### config.mk
export PLATFORM = ihp-sg13g2
export DESIGN_NAME = message_packet_arbiter
export DESIGN_NICKNAME = d
export VERILOG_FILES = /design/src/rtl/message_packet_arbiter.sv
export SDC_FILE = /design/constraint.sdc
export NUM_CORES = 1
export LEC_CHECK = 0
export ABC_AREA = 1
export ABC_CLOCK_PERIOD_IN_PS = 2870
export BUFFER_PORTS_ARGS = -buffer_cell sg13g2_buf_2
export CORE_AREA = 20 20 190 159
export DETAILED_ROUTE_END_ITERATION = 6
export DIE_AREA = 0 0 210 179
export GPL_TIMING_DRIVEN = 0
export PLACE_DENSITY = 0.58
export SLEW_MARGIN = 10
export SYNTH_ARGS = -nofsm -noshare
export SYNTH_HDL_FRONTEND = slang
export SYNTH_SLANG_ARGS = --single-unit
### constraint.sdc
create_clock -name clk -period 2.87 [get_ports clk]
set_input_delay 0.287 -clock clk [delete_from_list [all_inputs] [get_ports clk]]
set_output_delay 0.287 -clock clk [all_outputs]
set_load 0.01 [all_outputs]
### src/rtl/message_packet_arbiter.sv
// message_packet_arbiter: round-robin arbiter that forwards whole packets
// (header word plus L body words) from N_STREAMS show-ahead FIFOs onto a
// single registered message stream with downstream backpressure.
// Header words carry bit WIDTH-1 set and the body length in the next
// LOG_MAX_PACKET_LENGTH bits. A non-header word seen in IDLE is dropped and
// raises the sticky error flag.
// Optional: define MESSAGE_PACKET_ARBITER_TIMEOUT_EN to abandon a packet whose
// locked stream stays empty for TIMEOUT_CYCLES ready cycles.
module message_packet_arbiter #(
    parameter int N_STREAMS             = 4,
    parameter int LOG_N_STREAMS         = 2,
    parameter int WIDTH                 = 32,
    parameter int LOG_MAX_PACKET_LENGTH = 10,
    parameter int TIMEOUT_CYCLES        = 256,
    parameter int LOG_TIMEOUT_CYCLES    = 8
) (
    input  logic                         clk,
    input  logic                         rst,
    input  logic [WIDTH*N_STREAMS-1:0]   in_data,
    input  logic [N_STREAMS-1:0]         in_valid,
    output logic [N_STREAMS-1:0]         in_read,
    input  logic                         out_ready,
    output logic [WIDTH-1:0]             out_data,
    output logic                         out_nd,
    output logic [LOG_N_STREAMS-1:0]     out_stream,
    output logic                         error
);

    localparam int unsigned NS = N_STREAMS;

    // Elaboration-time sanity checks on the configuration.
    if (N_STREAMS < 2) begin : g_bad_streams
        $error("message_packet_arbiter: N_STREAMS must be at least 2");
    end
    if (TIMEOUT_CYCLES < 1 || TIMEOUT_CYCLES > (1 << LOG_TIMEOUT_CYCLES)) begin : g_bad_timeout
        $error("message_packet_arbiter: TIMEOUT_CYCLES does not fit LOG_TIMEOUT_CYCLES");
    end

    typedef enum logic {
        S_IDLE   = 1'b0,
        S_PACKET = 1'b1
    } state_t;

    state_t                           r_state;
    state_t                           w_state_nxt;
    logic [LOG_N_STREAMS-1:0]         r_ptr;
    logic [LOG_N_STREAMS-1:0]         w_ptr_nxt;
    logic [LOG_N_STREAMS-1:0]         r_locked;
    logic [LOG_N_STREAMS-1:0]         w_locked_nxt;
    logic [LOG_MAX_PACKET_LENGTH-1:0] r_remaining;
    logic [LOG_MAX_PACKET_LENGTH-1:0] w_remaining_nxt;
    logic [WIDTH-1:0]                 r_out_data;
    logic                             r_out_nd;
    logic [LOG_N_STREAMS-1:0]         r_out_stream;
    logic                             r_error;

    logic                             w_gnt_any;
    logic [LOG_N_STREAMS-1:0]         w_gnt_idx;
    logic                             w_pop;
    logic [WIDTH-1:0]                 w_word;
    logic                             w_is_hdr;
    logic [LOG_MAX_PACKET_LENGTH-1:0] w_len;
    logic                             w_emit;
    logic                             w_err_set;
    logic                             w_timeout;

    function automatic logic [LOG_N_STREAMS-1:0] wrap_inc(input logic [LOG_N_STREAMS-1:0] s);
        if (int'(s) >= N_STREAMS - 1) begin
            return '0;
        end
        return s + LOG_N_STREAMS'(1);
    endfunction

    // Grant selection: locked stream in PACKET, else first valid from ptr onward.
    always_comb begin
        int unsigned               cand;
        logic [LOG_N_STREAMS-1:0]  cidx;
        w_gnt_any = 1'b0;
        w_gnt_idx = r_ptr;
        cand      = 0;
        cidx      = '0;
        if (r_state == S_PACKET) begin
            w_gnt_idx = r_locked;
            w_gnt_any = in_valid[r_locked];
        end else begin
            for (int unsigned k = 0; k < NS; k++) begin
                cand = int'(r_ptr) + k;
                if (cand >= NS) begin
                    cand = cand - NS;
                end
                cidx = LOG_N_STREAMS'(cand);
                if (!w_gnt_any && in_valid[cidx]) begin
                    w_gnt_any = 1'b1;
                    w_gnt_idx = cidx;
                end
            end
        end
    end

    assign w_pop    = w_gnt_any & out_ready & ~rst;
    assign w_is_hdr = w_word[WIDTH-1];
    assign w_len    = w_word[WIDTH-2 -: LOG_MAX_PACKET_LENGTH];

    // Head-word mux and one-hot pop strobe for the granted stream.
    always_comb begin
        w_word  = '0;
        in_read = '0;
        for (int unsigned s = 0; s < NS; s++) begin
            if (w_gnt_idx == LOG_N_STREAMS'(s)) begin
                w_word     = in_data[WIDTH*s +: WIDTH];
                in_read[s] = w_pop;
            end
        end
    end

`ifdef MESSAGE_PACKET_ARBITER_TIMEOUT_EN
    logic [LOG_TIMEOUT_CYCLES-1:0] r_wd;

    assign w_timeout = (r_state == S_PACKET) && !in_valid[r_locked] && out_ready &&
                       (r_wd == LOG_TIMEOUT_CYCLES'(TIMEOUT_CYCLES - 1));

    // Watchdog: counts ready cycles the locked stream sits empty; idle in IDLE.
    always_ff @(posedge clk) begin
        if (rst || w_pop || r_state != S_PACKET || w_timeout) begin
            r_wd <= '0;
        end else if (!in_valid[r_locked] && out_ready) begin
            r_wd <= r_wd + LOG_TIMEOUT_CYCLES'(1);
        end
    end
`else
    assign w_timeout = 1'b0;
`endif

    // Next-state logic for packet framing and round-robin pointer.
    always_comb begin
        w_state_nxt     = r_state;
        w_ptr_nxt       = r_ptr;
        w_locked_nxt    = r_locked;
        w_remaining_nxt = r_remaining;
        w_emit          = 1'b0;
        w_err_set       = 1'b0;
        case (r_state)
            S_IDLE: begin
                if (w_pop) begin
                    if (w_is_hdr) begin
                        w_emit = 1'b1;
                        if (w_len != '0) begin
                            w_state_nxt     = S_PACKET;
                            w_locked_nxt    = w_gnt_idx;
                            w_remaining_nxt = w_len;
                        end else begin
                            w_ptr_nxt = wrap_inc(w_gnt_idx);
                        end
                    end else begin
                        w_err_set = 1'b1;
                    end
                end
            end
            S_PACKET: begin
                if (w_pop) begin
                    w_emit          = 1'b1;
                    w_remaining_nxt = r_remaining - LOG_MAX_PACKET_LENGTH'(1);
                    if (r_remaining == LOG_MAX_PACKET_LENGTH'(1)) begin
                        w_state_nxt = S_IDLE;
                        w_ptr_nxt   = wrap_inc(r_locked);
                    end
                end else if (w_timeout) begin
                    w_state_nxt     = S_IDLE;
                    w_ptr_nxt       = wrap_inc(r_locked);
                    w_remaining_nxt = '0;
                    w_err_set       = 1'b1;
                end
            end
            default: begin
                w_state_nxt = S_IDLE;
            end
        endcase
    end

    // State and output registers; reset abandons any packet in flight.
    always_ff @(posedge clk) begin
        if (rst) begin
            r_state      <= S_IDLE;
            r_ptr        <= '0;
            r_locked     <= '0;
            r_remaining  <= '0;
            r_out_data   <= '0;
            r_out_nd     <= 1'b0;
            r_out_stream <= '0;
            r_error      <= 1'b0;
        end else begin
            r_state     <= w_state_nxt;
            r_ptr       <= w_ptr_nxt;
            r_locked    <= w_locked_nxt;
            r_remaining <= w_remaining_nxt;
            r_out_nd    <= w_emit;
            if (w_emit) begin
                r_out_data   <= w_word;
                r_out_stream <= w_gnt_idx;
            end
            if (w_err_set) begin
                r_error <= 1'b1;
            end
        end
    end

    assign out_data   = r_out_data;
    assign out_nd     = r_out_nd;
    assign out_stream = r_out_stream;
    assign error      = r_error;

endmodule

== Word-level counts from Yosys, hierarchy flattened ==
Cells that the tools add are included.

* Bitwise gates (word level): 4
* Reductions and logical operators: 11
* Add/subtract/negate cells: 10
* Mux-type cells: 76
* Equality and inequality tests: 10
* $lt $le $gt $ge: 11

{| class="wikitable"
|+ Operator list
! operator !! number
|-
| two-way mux 32 bit || 4
|-
| two-way mux 2 bit || 22
|-
| two-way mux 10 bit || 4
|-
| two-way mux 1 bit || 36
|-
| case mux 10 bit (2 select lines) || 1
|-
| < comparator 2 x 3 -> 1 bit, second input constant || 5
|-
| binary-select mux 1 bit (select 2 bit) || 5
|-
| == test 10 x 1 -> 1 bit, second input constant || 1
|-
| nonzero test 10 bit || 1
|-
| subtractor 10 x 1 -> 10 bit, second input constant || 1
|-
| >= comparator 3 bit, second input constant || 3
|-
| != test 2 bit, second input constant || 4
|-
| AND reduction 4 bit || 2
|-
| subtractor 2 x 1 -> 2 bit, second input constant || 4
|-
| adder 2 x 2 -> 3 bit, second input constant || 2
|-
| case mux 1 bit (2 select lines) || 3
|-
| AND reduction 5 bit || 1
|-
| adder 2 x 1 -> 2 bit, second input constant || 2
|-
| == test 2 bit, second input constant || 2
|-
| >= comparator 2 bit, second input constant || 2
|-
| != test 2 x 1 -> 1 bit, second input constant || 2
|-
| case mux 2 bit (2 select lines) || 1
|-
| adder 2 x 1 -> 3 bit, second input constant || 1
|-
| >= comparator 2 x 3 -> 1 bit, second input constant || 1
|-
| 6 further kinds || 12
|}

* Bits of input ports: 135
* Word-level logic and storage cells: 130
* Register bits: 51

== Logic depth before layout (Yosys ltp) ==
Gate-level depths: netlist (run 1).

* Word-level depth: 34
* Gate-level depth with buffers: 26

== Worst setup path after synthesis (run 1) ==
Ideal clock, no wire load.

* Kind: register -> register
* From: register r_ptr[0]
* To: register r_remaining[7]
* Stages on the path, launching flop included: 26
* Required time: 2.750 ns
* Arrival time: 1.813 ns
* Period minus slack after synthesis: 1.933 ns
* Slack: 0.937 ns
* Cell sequence: dfrbpq_1 > buf_16 > inv_8 > nand2_2 > nand2_2 > nand2_1 > nand2_2 > nor2_2 > nand3_1 > nand3_1 > nand3_1 > nand2_2 > buf_8 > nor2_2 > buf_8 > nand2_2 > nand2_2 > nor2_2 > nand3_1 > nor2_2 > nand2_2 > nand2_2 > nand2_2 > buf_8 > nand2_2 > nor2b_2

* Cells in the longest elaborated chain, start to end: 28
* Elaborated cells between the ends (all ways): 66
* Classes of those cells: add/sub: 7; order compare: 4; eq/ne: 7; mux: 37; bitwise: 2; reduce/logical: 9

{| class="wikitable"
|+ RTL lines
! what !! line !! text
|-
| from (decl) || 46 || <nowiki>logic [LOG_N_STREAMS-1:0] r_ptr;</nowiki>
|-
| from (signal assigned) || 193 || <nowiki>r_ptr <= w_ptr_nxt;</nowiki>
|-
| parallel branches: the longest is 28 deep, another holds adder 2 x 1 -> 3 bit || - ||
|-
| to (signal assigned) || 195 || <nowiki>r_remaining <= w_remaining_nxt;</nowiki>
|-
| to (decl) || 50 || <nowiki>logic [LOG_MAX_PACKET_LENGTH-1:0] r_remaining;</nowiki>
|}

Several ways; the timed one is not identified. The select of a mux whose other input is x is not followed.
A chain may end at the register's enable or synchronous reset.

== Worst setup path in the final report (run 1) ==
* From: register r_ptr[0]
* To: output in_read[1]

* Cells in the longest elaborated chain, start to end: 22
* Elaborated cells between the ends (all ways): 50
* Classes of those cells: add/sub: 7; order compare: 4; eq/ne: 1; mux: 30; bitwise: 2; reduce/logical: 6

{| class="wikitable"
|+ RTL lines
! what !! line !! text
|-
| >= comparator 2 x 3 -> 1 bit / subtractor 2 x 1 -> 2 bit (equally long branches) || 88, 89 ||
|-
| two-way mux 2 bit || 88 || <nowiki>if (cand >= NS) begin</nowiki>
|-
| two-way mux 2 bit || 82 || <nowiki>if (r_state == S_PACKET) begin</nowiki>
|-
| binary-select mux 1 bit (select 2 bit) || 92 || <nowiki>if (!w_gnt_any && in_valid[cidx]) begin</nowiki>
|-
| two-way mux 1 bit (not written as such) || 92 ||
|-
| two-way mux 1 bit || 92 ||
|-
| two-way mux 1 bit || 82 ||
|-
| zero test 1 bit || 92 ||
|-
| (+5 left out) || - ||
|-
| two-way mux 1 bit || 92 ||
|-
| two-way mux 1 bit || 82 ||
|-
| zero test 1 bit || 92 ||
|-
| logical AND 1 bit || 92 ||
|-
| two-way mux 1 bit || 92 ||
|-
| two-way mux 1 bit || 82 ||
|-
| AND 1 bit (2 in series) || 100 || <nowiki>assign w_pop = w_gnt_any & out_ready & ~rst;</nowiki>
|-
| two-way mux 1 bit * || 109 || <nowiki>if (w_gnt_idx == LOG_N_STREAMS'(s)) begin</nowiki>
|-
| to (decl) || 21 || <nowiki>output logic [N_STREAMS-1:0] in_read,</nowiki>
|}

Mark *: on every way between the ends. The rest lies on a longest branch, timed or not. The select of a mux whose other input is x is not followed.

==> results of run 1 <==
==> metrics by stage <==
stage	TNS, ns	hold slack [ns]	worst slack (ns)
final	0	0.290	0.228
after global routing	-0.0106	0.308	-0.00603
after CTS	-0.00319	0.293	-0.00280
after detailed placement	-16.01	0.283	-0.545
after global placement	0	0.277	0.517
after floorplan	0	0.291	0.937
==> cells by family (layout without fill, tap and decap cells) <==
| logic type | after synthesis | after routing | share of synthesized area, % |
|---|---|---|---|
| xor+xnor | 8 | 8 | 1.71 |
| simple gates | 243 | 243 | 31.4 |
| buf+inv | 72 | 305 | 9.97 |
| other cells | 1 | 51 | 0.107 |
| flops | 51 | 51 | 36.8 |
| compound gates | 138 | 138 | 19.7 |
| mux | 1 | 1 | 0.267 |
==> flip-flops by register name (all words and copies together) (netlist names) <==
name	flops
r_remaining	10
r_state	1
r_ptr	2
error	1
r_locked	2
out_nd	1
out_data	32
out_stream	2
==> worst min-delay path, delay by kind of cell (launching register included) <==
kind / cells / cell delay, ns
buf+inv: 1 / 0.03
compound gates: 1 / 0.05
flops: 1 / 0.18
==> timing repair <==
action,4_1_cts,5_1_grt
pin swaps,1,10
gates cloned,0,0
gates resized for setup,15,21
setup buffers,1,12
setup endpoints to repair,50,46
==> layout by cell type, fill, tap and decap left out <==
cell        n
buf_2     179
nand2_1    72
a21oi_1    68
tiehi      51
buf_1      50
dfrbpq_1   50
nand3_1    46
nor2_1     46
a22oi_1    43
inv_1      39
nand2_2    35
buf_8      18
o21ai_1    17
nor2_2     14
buf_4      14
nor2b_2    12
nor2b_1     8
a21oi_2     8
xnor2_1     7
inv_2       3
nand4_1     3
nand2b_1    2
buf_16      1
inv_8       1
xor2_1      1
mux2_1      1
a221oi_1    1
nand3b_1    1
and2_1      1
nor3_2      1
nor3_1      1
nor4_1      1
a21o_1      1
dfrbpq_2    1
==> metal layers <==
metal   GRT usage [%]  vias to the layer above
Metal1              -                     2287
Metal2           21.9                     2058
Metal3           12.4                      164
Metal4         0.0732                        0
Metal5              0                        -
==> Yosys cell counts, types with 2 or more instances <==
library cell,instances
a21oi_1,76
a22oi_1,43
buf_1,17
buf_2,4
buf_4,4
buf_8,8
dfrbpq_1,51
inv_1,34
inv_2,3
nand2_1,73
nand2_2,34
nand2b_1,2
nand3_1,46
nand4_1,3
nor2_1,47
nor2_2,13
nor2b_1,8
nor2b_2,12
o21ai_1,17
xnor2_1,7
==> power by group <==
part	switching (mW)	internal [mW]	total (mW)
Sequential	0.0766	1.24	1.31
Clock	0.187	0.236	0.424
Combinational	1.40	0.927	2.32
==> worst min-delay path by stage <==
stage,start,end,slack [ns],cells after the start
floorplan,out_data[25],out_data[25],0.29,2
global placement,out_data[25],out_data[25],0.28,2
detailed placement,out_data[25],out_data[25],0.28,2
CTS,out_data[25],out_data[25],0.29,2
global route,out_data[25],out_data[25],0.31,2
finish,out_data[25],out_data[25],0.29,2
==> area by class of cell <==
type                    instances  area share (%)
flip-flops and latches         51            26.5
tie cells                      51            3.92
repair buffers                219            21.1
clock buffers                   9            2.25
multi-input cells             390            38.7
inverters                      38            2.38
clock inverters                 5           0.288
plain buffers                  34            4.79
==> results_dict.tcl, run 1 <==
set metrics [dict create \
    seq_area_mm2 0.00250 \
    root_buffer "buf_8" \
    fp.coreArea_mm2 0.0231 \
    num_io_pins 175 \
    critPathKind "flip-flop to output port" \
    slew_headroom_pct 86.0 \
    syn_inst 514 \
    cts_buffers 9 \
    remaining_drc_errors 0 \
    syn-cell-area_mm2 0.00679 \
    drive_gt1_share_pct 36.0 \
    finalHoldViolations 0 \
    cp-end-kind "output port" \
    antenna_cells 0 \
    crit_chain "buf_16 > buf_4 > inv_8 > nand2_2 > nand2_2 > nand2_1 > nand2_2 > nor2_2 > nand3_1 > nand2_2 > nand2_1 > nand3_1 > nand2_2 > buf_8 > buf_4 > nor2_2 > buf_8 > buf_4 > buf_1 > buf_4 > and2_1 > buf_2" \
    cts_sinks 51 \
    crit_slowest_cell "dfrbpq_2" \
    crit_family "buffers and inverters" \
    die_h_um 179 \
    required_ns 2.58 \
    avgRoutedWirePerCell_um 28.9 \
    final_util_pct 40.9 \
    p_total_mw 4.06 \
    num_tap_cells 0 \
    metal4_length_mm 1.07 \
    worstMarginPinSlew_ns 0.350 \
    yosysTopAreaCell "dfrbpq_1" \
    drv_slew 0 \
    design_area_mm2 0.00944 \
    first_pass_iters 5 \
    max_stage_delay_ns 0.20 \
    grt_pass1_wl_mm 34.1 \
    holdCritPathClass "flip-flop to flip-flop" \
    cp.depth 22 \
    synth_top_area_share_pct 36.8 \
    period_needed_ns 2.64 \
    antenna_found_initial 0 \
    worstPathArrival_ns 2.35 \
    wl_mm 23.1 \
    power-per-cell-area_mw_per_mm2 430 \
    drtIter0Drc 273 \
    crit_end "in_read[1]" \
    worst_r2r_endpoint "out_data[12]" \
    regToRegStartpoint "r_ptr[0]" \
    leakagePower_nw 896 \
    postCtsHoldBufs 0 \
    die_area_mm2 0.0376 \
    period_share_pct 92.0 \
    critical_path.startpoint "r_ptr[0]" \
    finClkSkew_ns 0.00671 \
    cap_violations 0 \
    ir_drop_uv 28000 \
    globalplace.congestion 0.535 \
    syn_avg_cell_area_um2 13.2 \
    port_buffers 173 \
    insertion_delay_ns 0.18 \
    grt_start_max_net_pins 9 \
    ys.flop_type "dfrbpq_1" \
    grt_use_total_pct 8.27 \
    synth_cell_types 32 \
    highest_layer "Metal4" \
    path_max_fanout 8 \
    wl_metal3_mm 9.55 \
    max_freq_mhz 379 \
    ys_top_cells_by_area "dfrbpq_1, a21oi_1, nand2_1" \
    startpoint_type "flip-flop" \
    n_fill_cell 1530 \
    dp_hpwl_mm 19.8 \
    setup_violations 0 \
    areaGrowthSynthToFinish_pct 39.0 \
    ys_ff_latch 51 \
    initial_utilization_pct 29.4 \
    cts_tree "built" \
    num_vias 4509 \
    finalNetCount 929 \
    globalRouteOverflowTotal 0 \
    yosysSeqAreaShare_pct 36.8 \
    status "finished, final reports clean" \
    ys_warn_count 1 \
    drv_fanout 0 \
    h-tree-depth 3 \
    cts_max_path_buffers 2 \
    place_area_mm2 0.00896 \
    rows 36 \
    reg2regPathDepth 30 \
    wl_metal2_mm 12.4 \
    stdcell_count 797 \
    viasPerCell 5.66 \
    grt_pass1_vias 4565 \
    placed_cells 770 \
    path_common_cell "nand2_2" \
    multiInputGateArea_mm2 0.00366 \
    clk_pin_slew_worst_paths_ns 0.04 \
    r2r_setup_slack_ns 0.24 \
    ant_nets 0 \
    die_w_um 210 \
    crit_buf_inv 10 \
]
No activity file was read; power rests on OpenSTA's default activity.
==> inputs of run 2 (changes only) <==
CORE_AREA = 18 18 188 157   (was 20 20 190 159)
DIE_AREA = 0 0 206 175   (was 0 0 210 179)
==> run 2 against run 1 <==
Effect of this change:
- global-route usage fell by 0.26 points
- register-to-register slack barely moved
- cell count rose by 1.3%
- non-clock buffer count rose by 10
- largest cell class unchanged
==> results_dict.tcl, run 2 (same netlist as run 1, synthesis figures left out) <==
set metrics [dict create \
    remaining_drc_errors 0 \
    final.setup.tns_ns 0 \
    insertion_delay_ns 0.18 \
    max_freq_mhz 375 \
    h-tree-depth 3 \
    finalNetCount 939 \
    highest_layer "Metal4" \
    startpoint_type "flip-flop" \
    grt_pass1_vias 4554 \
    rows 36 \
    root_buffer "buf_8" \
    dp_slack_ns -0.505 \
    metal4_length_um 796 \
    r2r_setup_slack_ns 0.24 \
    cts_buffers 9 \
    initial_utilization_pct 29.4 \
    setup_ws_ns 0.202 \
    grt_pass1_wl_mm 32.4 \
    crit_slowest_cell "dfrbpq_2" \
    largest_register_ffs 32 \
    drv_fanout 0 \
    finClkSkew_ns 0.00402 \
    ant_nets 0 \
    min_path_cells 2 \
    wl_mm 21.8 \
    antenna_cells 0 \
    power-per-cell-area_mw_per_mm2 427 \
    port_buffers 173 \
    viasPerCell 5.39 \
    hold_start "out_data[25]" \
    setup_violations 0 \
    regToRegStartpoint "r_ptr[0]" \
    required_ns 2.58 \
    die_w_um 206 \
    wl_metal3_mm 9.21 \
    dp_hpwl_mm 18.7 \
    cts_sinks 51 \
    first_pass_iters 4 \
    design_area_mm2 0.00952 \
    worstMarginPinSlew_ns 0.373 \
    final_util_pct 41.3 \
    num_tap_cells 0 \
    cp.depth 22 \
    cp-end-kind "output port" \
    holdCritPathClass "flip-flop to flip-flop" \
    avgRoutedWirePerCell_um 27.0 \
    grt_use_total_pct 8.01 \
    worstPathArrival_ns 2.38 \
    hold_end "out_data[25]" \
    cap_violations 0 \
    reg2regPathDepth 30 \
    rsz0062_at_grt "no" \
    cts_tree "built" \
    areaGrowthSynthToFinish_pct 40.2 \
    crit_buf_inv 12 \
    num_io_pins 175 \
    antenna_found_initial 0 \
    grt_start_max_net_pins 9 \
    leakagePower_nw 882 \
    period_share_pct 93.0 \
    path_max_fanout 8 \
    slew_headroom_pct 85.1 \
    clk_pin_slew_worst_paths_ns 0.03 \
    globalplace.congestion 0.540 \
    fp.coreArea_mm2 0.0231 \
    num_vias 4346 \
    critPathKind "flip-flop to output port" \
    period_needed_ns 2.67 \
    path_common_cell "buf_4" \
    die_area_mm2 0.0361 \
    place_area_mm2 0.00896 \
    ir_drop_uv 19500 \
    drive_gt1_share_pct 35.9 \
    max_stage_delay_ns 0.20 \
    wl_metal2_mm 11.8 \
    final_cell_mix "buf_2, a21oi_1, nand2_1" \
    drv_slew 0 \
    crit_family "buffers and inverters" \
    globalRouteOverflowTotal 0 \
    p_total_mw 4.07 \
    final_common_cell "buf_2" \
    finalHoldViolations 0 \
    crit_chain "buf_16 > buf_4 > inv_8 > nand2_2 > nand2_1 > nand2_1 > nand2_1 > nor2_2 > nand3_1 > buf_1 > buf_1 > nand3_1 > a21oi_1 > buf_4 > buf_4 > nor2_2 > buf_8 > buf_4 > buf_1 > buf_2 > and2_1 > buf_2" \
    cts_max_path_buffers 2 \
    status "finished, final reports clean" \
    worst_r2r_endpoint "out_data[12]" \
    drtIter0Drc 216 \
    die_h_um 175 \
]
-- run 2: worst max-delay path by stage --
stage,start,end,slack [ns]
detailed placement,r_ptr[0],out_data[0],-0.51
global placement,in_valid[1],r_remaining[2],0.51
global route,r_ptr[0],out_data[19],0.006
CTS,r_ptr[0],r_remaining[2],0.007
floorplan,r_ptr[0],r_remaining[7],0.94
finish,r_ptr[0],in_read[1],0.20
-- run 2: per-stage QoR --
step | hold slack [ns] | cells
final | 0.290 | 807
after global routing | 0.309 | 807
after CTS | 0.296 | 788
after detailed placement | 0.289 | 770
after global placement | 0.279 | 737
after floorplan | 0.291 | 564
-- run 2: what timing repair did --
item | 4_1_cts | 5_1_grt
endpoints found under the setup margin | 51 | 50
pin swaps | 1 | 10
hold buffers | 0 | 0
gates resized for setup | 15 | 23
setup buffers | 4 | 19
-- run 2: worst register-to-register path: cells and delay by family (launching register included) --
kind / cells / stage delay, ns
buf+inv: 13 / 1.19
simple gates: 14 / 0.90
compound gates: 3 / 0.23
flops: 1 / 0.20
-- run 2: cell type report --
cell class              count  area [um^2]
repair buffers            229         2080
fillers                  1568        13500
plain buffers              34          452
multi-input cells         390         3650
flip-flops and latches     51         2500
tie cells                  51          370
clock buffers               9          212
clock inverters             5         27.2
inverters                  38          225
-- run 2: where the power goes --
part | switching (mW) | internal, mW
sequential | 0.0745 | 1.24
clock | 0.185 | 0.236
combinational | 1.37 | 0.962
-- run 2: routing by layer --
metal,global-route usage [%],up-vias
Metal1,-,2309
Metal2,19.6,1936
Metal3,12.7,101
Metal4,0.467,0
Metal5,0,-
==> inputs of run 3 (changes only) <==
RECOVER_POWER = 25   (was default)
==> run 3 against run 2 <==
Effect of this change:
- sequential share of layout area is 0.11 points higher
- global-route usage unchanged
- maximum frequency about the same
- count of clock-buffer cells in the layout stayed put
- flip-flop and latch count unchanged
- non-clock buffer count is the same
- register-to-register slack barely moved
- largest power group unchanged
==> results_dict.tcl, run 3 (same netlist as run 1, synthesis figures left out) <==
set metrics [dict create \
    crit_slowest_cell "dfrbpq_2" \
    die_area_mm2 0.0361 \
    drive_gt1_share_pct 33.2 \
    avgRoutedWirePerCell_um 27.0 \
    rows 36 \
    finalNetCount 939 \
    setup_violations 0 \
    period_share_pct 92.9 \
    max_freq_mhz 375 \
    stdcell_count 807 \
    worstPathArrival_ns 2.38 \
    cts_max_path_buffers 2 \
    cp-end-kind "output port" \
    p_seq_share_pct 32.4 \
    worstMarginPinSlew_ns 0.362 \
    drv_fanout 0 \
    power_frac_clock_pct 10.4 \
    die_w_um 206 \
    power_frac_comb_pct 57.2 \
    root_buffer "buf_8" \
    first_pass_iters 4 \
    regToRegStartpoint "r_ptr[0]" \
    drv_slew 0 \
    p_sw_mw 1.63 \
    crit_chain "buf_16 > buf_4 > inv_8 > nand2_2 > nand2_2 > nand2_1 > nand2_2 > nor2_2 > nand3_1 > buf_1 > buf_1 > nand3_1 > a21oi_1 > buf_4 > buf_4 > nor2_2 > buf_8 > buf_4 > buf_1 > buf_2 > and2_1 > buf_2" \
    path_common_cell "buf_4" \
    cts_tree "built" \
    cts_buffers 9 \
    clk_pin_slew_worst_paths_ns 0.03 \
    final_common_cell "buf_2" \
    leakagePower_nw 881 \
    grt_pass1_vias 4554 \
    hold_end "out_data[25]" \
    path_max_fanout 8 \
    final_cell_mix "buf_2, buf_1, a21oi_1" \
    port_buffers 173 \
    remaining_drc_errors 0 \
    rsz0062_at_grt "no" \
    grt_use_total_pct 8.01 \
    cts_sinks 51 \
    critical_path.startpoint "r_ptr[0]" \
    insertion_delay_ns 0.18 \
    ir_drop_uv 19400 \
    globalplace.congestion 0.540 \
    period_needed_ns 2.67 \
    initial_utilization_pct 29.4 \
    die_h_um 175 \
    fp.coreArea_mm2 0.0231 \
    power-per-cell-area_mw_per_mm2 427 \
    p_total_mw 4.05 \
    drtIter0Drc 242 \
    viasPerCell 5.39 \
    worst_r2r_endpoint "out_data[12]" \
    required_ns 2.58 \
    status "finished, final reports clean" \
    reg2regPathDepth 30 \
    r2r_setup_slack_ns 0.24 \
    max_stage_delay_ns 0.20 \
    wl_mm 21.8 \
    slew_headroom_pct 85.6 \
    finClkSkew_ns 0.00431 \
    largest_register_ffs 32 \
    antenna_cells 0 \
    num_tap_cells 0 \
    ant_nets 0 \
    final.setup.tns_ns 0 \
    cap_violations 0 \
    holdCritPathClass "flip-flop to flip-flop" \
    placed_cells 770 \
    grt_start_max_net_pins 9 \
    critPathKind "flip-flop to output port" \
    swShare_pct 40.2 \
    num_io_pins 175 \
    h-tree-depth 3 \
    postCtsHoldBufs 0 \
    dp_hpwl_mm 18.7 \
    globalRouteOverflowTotal 0 \
    hold_start "out_data[25]" \
    p_int_mw 2.42 \
    num_vias 4350 \
    areaGrowthSynthToFinish_pct 39.6 \
    startpoint_type "flip-flop" \
    antenna_found_initial 0 \
    grt_pass1_wl_mm 32.4 \
    finalHoldViolations 0 \
    min_path_cells 2 \
]
-- run 3: worst max path at each step --
stage                     end  slack [ns]  depth (start not counted)
2_1_floorplan  r_remaining[7]        0.94                         25
3_3_place_gp   r_remaining[2]        0.51                         23
3_5_place_dp      out_data[0]       -0.51                         29
6_report           in_read[1]        0.20                         22
4_1_cts        r_remaining[2]       0.007                         29
5_1_grt          out_data[19]       0.006                         30
-- run 3: final cells by class --
cell class | count | area, um^2
clock buffers | 9 | 212
repair buffers | 229 | 2040
multi-input cells | 390 | 3650
tie cells | 51 | 370
plain buffers | 34 | 452
fillers | 1578 | 13600
inverters | 38 | 225
clock inverters | 5 | 27.2
flip-flops and latches | 51 | 2500
-- run 3: layer usage --
metal | up-vias | wire, um | global-route usage, %
Metal5 | - | 0 | 0
Metal4 | 0 | 931 | 0.467
Metal3 | 108 | 9240 | 12.7
Metal2 | 1929 | 11600 | 19.6
Metal1 | 2313 | - | -
-- run 3: repair_timing --
item / 4_1_cts / 5_1_grt
pin swaps: 1 / 10
resized for setup: 15 / 23
endpoints found under the hold margin: 0 / 0
setup buffers: 4 / 19
setup endpoints to repair: 51 / 50
-- run 3: stage by stage --
step           hold slack [ns]  setup slack, ns  utilization [%]  cell area, um^2
2_1_floorplan            0.291            0.937                -             7150
3_3_place_gp             0.279            0.512             37.8             8720
3_5_place_dp             0.289           -0.505             38.9             8960
4_1_cts                  0.296          0.00663             40.2             9270
5_1_grt                  0.308          0.00628             41.1             9480
6_report                 0.289            0.204             41.1             9480
-- run 3: power groups by stage --
| stage | Sequential [mW] | Clock, mW | Combinational [mW] |
|---|---|---|---|
| final | 1.31 | 0.421 | 2.32 |
| after detailed placement | 1.32 | 0 | 2.16 |
| after global routing | 1.33 | 0.463 | 2.56 |
| after floorplan | 1.33 | 0 | 1.41 |
| after global placement | 1.32 | 0 | 2.02 |
| after CTS | 1.31 | 0.434 | 2.19 |
-- run 3: worst max-delay path: cells and delay by family (launching register included) --
kind	cells	cell delay, ns
AOI/OAI and AO/OA	1	0.07
buffers and inverters	12	1.22
DFF	1	0.20
and+or+nand+nor	9	0.70
